--- config.mk ---
export PLATFORM = ihp-sg13g2
export DESIGN_NAME = keypad_scanner_flat
export DESIGN_NICKNAME = d
export VERILOG_FILES = /design/src/rtl/keypad_scanner_if.sv /design/src/rtl/keypad_scanner.sv /design/src/flat_wrapper.sv
export SDC_FILE = /design/constraint.sdc
export NUM_CORES = 1
export LEC_CHECK = 0
export BUFFER_PORTS_ARGS = -buffer_cell sg13g2_buf_2
export CORE_MARGIN = 25
export CORE_UTILIZATION = 55
export CTS_BUF_LIST = sg13g2_buf_16
export DETAILED_ROUTE_END_ITERATION = 8
export GPL_TIMING_DRIVEN = 0
export PLACE_DENSITY = 0.76
export SYNTH_ARGS = -nofsm -noshare
export SYNTH_HDL_FRONTEND = slang
export SYNTH_SLANG_ARGS = --single-unit
--- constraint.sdc ---
create_clock -name int_osc -period 1.3 [get_ports int_osc]
set_input_delay 0 -clock int_osc [delete_from_list [all_inputs] [get_ports int_osc]]
set_output_delay 0 -clock int_osc [all_outputs]
set_load 0.01 [all_outputs]
--- src/rtl/keypad_scanner_if.sv ---
// Keypad-side bundle: row sense lines in, column drive and key report out.
// The scanner takes the master view; the keypad/debouncer side takes the slave view.
interface keypad_scanner_if;
   logic [3:0] rows;
   logic [3:0] cols;
   logic       pressed;
   logic [3:0] itemp;

   modport master (input rows, output cols, output pressed, output itemp);
   modport slave  (output rows, input cols, input pressed, input itemp);
endinterface

--- src/rtl/keypad_scanner.sv ---
// 4x4 matrix keypad scanner: walks active-low columns, locks onto the first key seen
// and reports its code with a level pressed flag until that row releases.
module keypad_scanner #(
   parameter int SETTLE_CYCLES = 1200,
   parameter int SYNC_STAGES   = 2
) (
   input  logic             int_osc,
   input  logic             reset,
   keypad_scanner_if.master kp
);
   localparam int               CNT_W    = (SETTLE_CYCLES > 1) ? $clog2(SETTLE_CYCLES) : 1;
   localparam logic [CNT_W-1:0] CNT_LAST = CNT_W'(SETTLE_CYCLES - 1);
   localparam logic [0:0]       ST_SCAN  = 1'b0;
   localparam logic [0:0]       ST_HOLD  = 1'b1;

   logic [SYNC_STAGES-1:0][3:0] sync_q, sync_d;
   logic [3:0]                  rows_s;
   logic [0:0]                  state_q, state_d;
   logic [1:0]                  col_q, col_d;
   logic [1:0]                  row_q, row_d;
   logic [CNT_W-1:0]            cnt_q, cnt_d;
   logic                        pressed_q, pressed_d;
   logic [3:0]                  itemp_q, itemp_d;

   function automatic logic [3:0] key_code(input logic [1:0] r, input logic [1:0] c);
      logic [3:0] code;
      case ({r, c})
         4'd0:    code = 4'h1;
         4'd1:    code = 4'h2;
         4'd2:    code = 4'h3;
         4'd3:    code = 4'hA;
         4'd4:    code = 4'h4;
         4'd5:    code = 4'h5;
         4'd6:    code = 4'h6;
         4'd7:    code = 4'hB;
         4'd8:    code = 4'h7;
         4'd9:    code = 4'h8;
         4'd10:   code = 4'h9;
         4'd11:   code = 4'hC;
         4'd12:   code = 4'hE;
         4'd13:   code = 4'h0;
         4'd14:   code = 4'hF;
         default: code = 4'hD;
      endcase
      return code;
   endfunction

   // Lowest-index low row wins when several keys share the sampled column.
   function automatic logic [1:0] first_low(input logic [3:0] r);
      logic [1:0] idx;
      if (!r[0])      idx = 2'd0;
      else if (!r[1]) idx = 2'd1;
      else if (!r[2]) idx = 2'd2;
      else            idx = 2'd3;
      return idx;
   endfunction

   always_comb begin
      sync_d = {sync_q[SYNC_STAGES-2:0], kp.rows};
   end

   assign rows_s = sync_q[SYNC_STAGES-1];

   always_comb begin
      state_d   = state_q;
      col_d     = col_q;
      row_d     = row_q;
      cnt_d     = cnt_q;
      pressed_d = pressed_q;
      itemp_d   = itemp_q;
      case (state_q)
         ST_SCAN: begin
            if (cnt_q == CNT_LAST) begin
               cnt_d = '0;
               if (&rows_s) begin
                  col_d = col_q + 2'd1;
               end else begin
                  row_d     = first_low(rows_s);
                  itemp_d   = key_code(first_low(rows_s), col_q);
                  pressed_d = 1'b1;
                  state_d   = ST_HOLD;
               end
            end else begin
               cnt_d = cnt_q + CNT_W'(1);
            end
         end
         ST_HOLD: begin
            // Only the locked row matters; any single high sample ends the hold.
            if (rows_s[row_q]) begin
               pressed_d = 1'b0;
               col_d     = col_q + 2'd1;
               cnt_d     = '0;
               state_d   = ST_SCAN;
            end
         end
         default: state_d = ST_SCAN;
      endcase
   end

   always_ff @(posedge int_osc or negedge reset) begin
      if (!reset) begin
         sync_q    <= '1;
         state_q   <= ST_SCAN;
         col_q     <= 2'd0;
         row_q     <= 2'd0;
         cnt_q     <= '0;
         pressed_q <= 1'b0;
         itemp_q   <= 4'h0;
      end else begin
         sync_q    <= sync_d;
         state_q   <= state_d;
         col_q     <= col_d;
         row_q     <= row_d;
         cnt_q     <= cnt_d;
         pressed_q <= pressed_d;
         itemp_q   <= itemp_d;
      end
   end

   assign kp.cols    = ~(4'b0001 << col_q);
   assign kp.pressed = pressed_q;
   assign kp.itemp   = itemp_q;
endmodule

--- src/flat_wrapper.sv ---
// flat-port wrapper written by rule: the top's interface ports become plain ports
module keypad_scanner_flat 
#(
   parameter int SETTLE_CYCLES = 1200,
   parameter int SYNC_STAGES   = 2
)
  (int_osc, reset, kp_rows, kp_cols, kp_pressed, kp_itemp);
  keypad_scanner_if kp_i ();
  input  logic int_osc;
  input  logic reset;
  input wire logic [$bits(kp_i.rows)-1:0] kp_rows;
  output wire logic [$bits(kp_i.cols)-1:0] kp_cols;
  output wire logic [$bits(kp_i.pressed)-1:0] kp_pressed;
  output wire logic [$bits(kp_i.itemp)-1:0] kp_itemp;
  assign kp_i.rows = kp_rows;
  assign kp_cols = kp_i.cols;
  assign kp_pressed = kp_i.pressed;
  assign kp_itemp = kp_i.itemp;
  keypad_scanner #(.SETTLE_CYCLES(SETTLE_CYCLES), .SYNC_STAGES(SYNC_STAGES)) u_core (.int_osc(int_osc), .reset(reset), .kp(kp_i));
endmodule
==> results by group, run 1 <==
Timing
  • Slew margin rel.: 90.1%
  • RSZ-0062 raised after global routing: false
  • Tmin final: 1.22 ns
  • Clock skew: 0.00195 ns
  • Final Cycle Share: 94.1%
  • Slew Limit Fails: 0
  • Peak Freq: 0.818 GHz
  • Final count of hold timing violations: 0
  • Max-fanout violation count: 0
  • Least-Margin Pin Slew: 0.248 ns
  • Final setup violation count: 0
  • Setup tns final: 0 ns

Final layout
  • Ant diodes: 0
  • Final cell count without fillers: 186
  • Share of layout cells above drive strength 1: 17.2%
  • Fillcell total: 166
  • Nets@finish: 191
  • Final core utilization: 75.7%
  • Area grow syn2layout: 29.4%

Detailed routing
  • Routed Metal3 length: 1.84 mm
  • Vias per Instance: 6.13
  • Wirelength per Cell: 23.2 um
  • DRT Wirelength: 4.31 mm
  • Drt drc: 0
  • 1st-iter DRT viols: 120
  • Vias post-DR: 1140
  • Antenna Violating Nets Remaining: 0
  • Metal2 Wirelength: 2.35 mm
  • Routed wl Metal4: 127 um
  • First-pass iteration count of the detailed router: 4

Critical path
  • Maximum fanout along the worst path: 7
  • Required time of the worst setup path: 1.34 ns
  • Worst r2r src: u_core.cnt_q[0]
  • Crit path launch type: flop
  • R2R setup slack: 0.08 ns
  • CP endpoint kind: flop
  • WS Path Type: flop to flop
  • CP Launch Point: u_core.cnt_q[0]
  • Critical R2R Capture: u_core.cnt_q[10]
  • Number of cells on the worst reg-to-reg path: 6
  • Crit path DAT: 1.26 ns

Flow run
  • Max-cap viol count: 0

Floorplan
  • Die width: 118 um
  • Core area: 4290 sq um
  • Vert. Die Dim: 118 um
  • IO Count: 15
  • # Taps: 0
  • Std cell rows: 17
  • Initial core utilization: 58.5%
  • Die ar.: 13800 sq um

Clocking
  • Worst-skew pair later-pin latency: 0.16 ns
  • CTS tree: done
  • Cts bufs inserted: 9
  • Number of clock sinks: 29
  • CTS H-tree depth: 3
  • CTS root buf: buf_16
  • Clock transition at path regs: 0.02 ns
  • Buffers from clock root to sink, at most: 2

Synthesis
  • Syn Nets: 147
  • YS warnings: 1
  • Synth Cell Area: 2510 sq um
  • Mapped Cells: 141
  • Top-area cell type share of the netlist area: 56.7%
  • Avg Cell Area, Syn: 17.8 sq um
  • Unique masters post-synth: 23
  • Sequential area share after synthesis: 56.7%
  • Top cells by area, synth: dfrbpq_1 57%, o21ai_1 6.5%, a21oi_1 4.3%
  • Synth Register Bits: 29
  • Most used DFF post-synth: dfrbpq_1
  • Dominant cell type by area after synthesis: dfrbpq_1

Run status
  • Status: finished, final reports clean

Pwr
  • Maximum vdd ir drop: 6.37 mV
  • Leakage: 94.6 nW
  • Sw frac: 14.2%
  • Sw Pwr: 0.368 mW
  • Combinational Power Share: 1.6%
  • Seq pwr share: 46.5%
  • Clock share of power: 51.9%
  • PwrDens: 801 nW/um^2
  • Internal power: 2.23 mW

Placement
  • Post-Place Cells: 165
  • Dpl hpwl: 3.07 mm
  • Port Buffers: 14
  • GPL Wtd Cong: 0.508

Worst hold path
  • Worst hold path class: input port to asynchronous set/reset pin

Global route
  • Number of global-route vias before repair: 1150
  • Grt ovf: 0
  • Largest net degree at the start of global routing: 9
  • Initial antenna violation count: 0
  • Global-route wire length before repair: 7.17 mm
  • GRT Total Usage: 4.73%
[sequential cells by signal, summed over array words and instances, names as in the netlist]
register and count:
u_core.rows_s 4, u_core.col_q 2, u_core.kp.itemp 4, u_core.sync_d 4
u_core.state_q 1, u_core.row_q 2, u_core.kp.pressed 1, u_core.cnt_q 11
[cells in the final DEF (no fill, tap or decap)]
cell type      netlist  layout
dfrbpq_1            29      29
o21ai_1             18      18
buf_1                4      17
buf_2                0      16
inv_1               12      15
a21oi_1             12      12
nor2_1              11      10
nand2_1             10       9
nand3_1              9       9
buf_16               0       9
a21o_1               8       8
nand2b_1             5       5
dlygate4sd3_1        0       4
nor3_1               3       3
xnor2_1              3       3
mux2_1               3       3
or2_1                2       2
nor4_2               2       2
nor3_2               2       2
a22oi_1              2       2
nor2b_1              1       1
nand2_2              0       1
mux4_1               1       1
and2_1               1       1
nor2_2               0       1
and3_1               1       1
a221oi_1             1       1
buf_4                1       1
[per-layer routing]
layer | up-vias | part of all wire, % | global-route usage (%)
Metal5 | - | 0 | 0
Metal4 | 0 | 2.9 | 0
Metal3 | 34 | 43 | 7.02
Metal2 | 506 | 54 | 12.6
Metal1 | 600 | - | -
[Yosys cell counts, drive strengths merged, types with 3 or more instances]
| master | number |
|---|---|
| nor2 | 11 |
| mux2 | 3 |
| dfrbpq | 29 |
| a21o | 8 |
| inv | 12 |
| nor3 | 5 |
| nand2 | 10 |
| buf | 5 |
| a21oi | 12 |
| nand2b | 5 |
| xnor2 | 3 |
| nand3 | 9 |
| o21ai | 18 |
[final cells by class]
class | instances | area [sq um] | area share, %
sequential | 29 | 1420 | 43.8
buffer | 5 | 43.5 | 1.34
inverter | 12 | 65.3 | 2.01
clock inverter | 3 | 16.3 | 0.503
clock buffer | 9 | 408 | 12.6
multi-input combinational | 95 | 985 | 30.4
timing repair buffer | 33 | 305 | 9.40
[logic make-up (layout without fill, tap and decap cells)]
group / after synthesis / in the layout / synth area share, %
and+or+nand+nor: 47 / 47 / 17.2
AOI/OAI and AO/OA: 41 / 41 / 16.4
DFF: 29 / 29 / 56.7
buffers and inverters: 17 / 62 / 4.34
muxes: 4 / 4 / 3.69
xor gates and xnor gates: 3 / 3 / 1.74
[per-stage QoR]
step / hold slack, ns / area, sq um / setup WS (ns) / total power [mW]
global route: 0.179 / 3240 / 0.00491 / 2.66
finish: 0.161 / 3240 / 0.0773 / 2.60
CTS: 0.167 / 3200 / 0.00633 / 2.62
global placement: 0.107 / 2630 / 0.123 / 1.24
floorplan: 0.0508 / 2510 / 0.233 / 1.23
detailed placement: 0.109 / 2710 / -0.0756 / 1.25
[critical path, stage by stage (launching register included)]
cell	delay (ns)
dfrbpq_1	0.24
nand3_1	0.15
buf_1	0.14
nor4_2	0.20
nand3_1	0.13
a21o_1	0.13
a21o_1	0.11
[power groups by stage]
stage | combinational, mW | sequential [mW] | clock (mW)
3_5_place_dp | 0.0325 | 1.22 | 0
3_3_place_gp | 0.0276 | 1.21 | 0
4_1_cts | 0.0405 | 1.21 | 1.37
2_1_floorplan | 0.0114 | 1.21 | 0
5_1_grt | 0.0450 | 1.21 | 1.40
6_report | 0.0404 | 1.21 | 1.35
[how the worst max path moves through the flow]
stage | slack (ns) | depth (start not counted) | endpoint
finish | 0.08 | 6 | u_core.cnt_q[10]
global route | 0.005 | 7 | u_core.row_q[0]
CTS | 0.006 | 7 | u_core.row_q[0]
detailed placement | -0.08 | 7 | u_core.row_q[0]
global placement | 0.12 | 6 | u_core.row_q[0]
floorplan | 0.23 | 5 | u_core.cnt_q[10]
[timing repair]
item                                    4_1_cts  5_1_grt
gates resized for setup                       0        4
pin swaps                                     1        4
setup buffers                                 1        4
hold endpoints to repair                      4        0
hold buffers                                  4        0
endpoints found under the setup margin        5        9
Power figures use the tool's default switching activity.
==> inputs of run 2 (changes only) <==
==> constraint.sdc (replaced) <==
create_clock -name int_osc -period 1.3 [get_ports int_osc]
set_input_delay 0.13 -clock int_osc [delete_from_list [all_inputs] [get_ports int_osc]]
set_output_delay 0.13 -clock int_osc [all_outputs]
set_load 0.01 [all_outputs]
==> run 2 against run 1 <==
Net effect: non-clock buffer count is 4 lower; worst setup slack better by 0.0074 ns; clock-buffer cell count stayed put; via count is 0.96% lower; critical path depth stayed put; largest cell class unchanged; largest power group unchanged.
==> results by group, run 2 (synthesized netlist as in run 1, its figures left out) <==
Floorplan
  • Die width: 118 um
  • Std cell rows: 17
  • # Taps: 0
  • Vert. Die Dim: 118 um
  • IO Count: 15
  • Die ar.: 13800 sq um
  • Initial core utilization: 58.5%
  • Core area: 4290 sq um

Timing
  • Slew Limit Fails: 0
  • RSZ-0062 raised after global routing: false
  • Clock skew: 0.00211 ns
  • Setup ws final: 0.0846 ns
  • Setup tns final: 0 ns
  • Tmin final: 1.22 ns
  • Final Cycle Share: 93.5%
  • Peak Freq: 0.823 GHz
  • Hold Worst Slack: 0.0797 ns
  • Final setup violation count: 0
  • Slew margin rel.: 90.4%
  • Least-Margin Pin Slew: 0.241 ns
  • Final count of hold timing violations: 0
  • Max-fanout violation count: 0

Detailed routing
  • Wirelength per Cell: 23.5 um
  • DRT Wirelength: 4.28 mm
  • 1st-iter DRT viols: 113
  • Antenna Violating Nets Remaining: 0
  • First-pass iteration count of the detailed router: 4
  • Drt drc: 0
  • Vias per Instance: 6.20
  • Vias post-DR: 1129

Critical path
  • CP Launch Point: u_core.cnt_q[0]
  • Worst path bufs/invs: 1
  • Critical R2R Capture: u_core.cnt_q[10]
  • Crit path launch type: flop
  • Required time of the worst setup path: 1.34 ns
  • Crit path DAT: 1.25 ns
  • CP endpoint kind: flop
  • Maximum fanout along the worst path: 7
  • Critical Path Max Stage Delay: 0.23 ns
  • Slowest library cell on the worst path: dfrbpq_1
  • R2R setup slack: 0.08 ns
  • Worst r2r src: u_core.cnt_q[0]
  • Number of cells on the worst reg-to-reg path: 6
  • CP cell instances: nand3_1 > buf_1 > nor4_2 > nand3_1 > a21o_1 > a21o_1
  • CP top delay family: simple AND/OR/NAND/NOR gates
  • WS Path Type: flop to flop

Final layout
  • Ant diodes: 0
  • Nets@finish: 187
  • Area grow syn2layout: 26.8%
  • Share of layout cells above drive strength 1: 17.6%
  • Final core utilization: 74.1%
  • Most frequent cells in the layout: 29 x dfrbpq_1, 18 x o21ai_1, 17 x buf_1, 16 x buf_2, 15 x inv_1
  • Commonest non-fill, non-tap cell in the layout: dfrbpq_1
  • Largest Register: u_core.cnt_q
  • Number of flip-flops in the largest register: 11

Pwr
  • Maximum vdd ir drop: 6.37 mV
  • Leakage: 96.5 nW
  • Overall power: 2.59 mW
  • PwrDens: 815 nW/um^2

Placement
  • Port Buffers: 14
  • Pre-CTS worst setup slack: -0.0756 ns
  • GPL Wtd Cong: 0.508
  • Dpl hpwl: 3.07 mm

Worst hold path
  • Hold Startpoint: kp_rows[1]
  • Worst hold path class: input port to flop
  • Hold Crit Depth: 2
  • Hold Crit Endpoint: u_core.sync_d[5]

Clocking
  • Buffers from clock root to sink, at most: 2
  • CTS H-tree depth: 3
  • Number of clock sinks: 29
  • Cts bufs inserted: 9
  • Clock transition at path regs: 0.02 ns
  • CTS tree: done
  • Worst-skew pair later-pin latency: 0.16 ns
  • CTS root buf: buf_16
  • Post-CTS Hold Buffers: 0

Global route
  • GRT Total Usage: 4.69%
  • Global-route wire length before repair: 7.08 mm
  • Grt ovf: 0
  • Number of global-route vias before repair: 1134
  • Initial antenna violation count: 0
  • Largest net degree at the start of global routing: 9

Flow run
  • Max-cap viol count: 0

Run status
  • Status: finished, final reports clean
[run 2: cell count changes in the layout (fill, tap and decap cells not counted)]
cell / before / now
dlygate4sd3_1: 4 / 0
[run 2: report_power, final]
part	switching (mW)	internal, mW
clock	0.339	1.01
combinational	0.0208	0.0121
sequential	0.00667	1.20
[run 2: through the flow]
step,instances,cell area [sq um]
floorplan,141,2510
global placement,155,2630
detailed placement,165,2710
CTS,178,3140
global route,182,3180
finish,182,3180
[run 2: worst max path at each step]
stage / end / slack [ns] / cells after the start
finish: u_core.cnt_q[10] / 0.08 / 6
floorplan: u_core.cnt_q[10] / 0.23 / 5
CTS: u_core.row_q[0] / 0.006 / 7
detailed placement: u_core.row_q[0] / -0.08 / 7
global placement: u_core.row_q[0] / 0.12 / 6
global route: u_core.row_q[0] / 0.005 / 7
[run 2: layout make-up]
type	instances	area (sq um)
Timing Repair Buffer	29	240
Buffer	5	43.5
Fill cell	172	1110
Multi-Input combinational cell	95	985
Clock buffer	9	408
Inverter	12	65.3
Sequential cell	29	1420
Clock inverter	3	16.3
[run 2: routing by layer]
layer | vias up | GRT usage, % | wire length (um)
Metal3 | 39 | 7.02 | 1830
Metal1 | 591 | - | -
Metal4 | 0 | 0 | 154
Metal2 | 499 | 12.4 | 2290
Metal5 | - | 0 | 0
[run 2: worst register-to-register path: stages (launching register included)]
cell and delay, ns:
dfrbpq_1 0.23, nand3_1 0.15, buf_1 0.14, nor4_2 0.20
nand3_1 0.13, a21o_1 0.13, a21o_1 0.11
[run 2: what timing repair did]
| action | in CTS | in global routing |
|---|---|---|
| pin swaps | 1 | 4 |
| gates resized for setup | 0 | 4 |
| setup endpoints to repair | 5 | 9 |
| setup buffers | 1 | 4 |
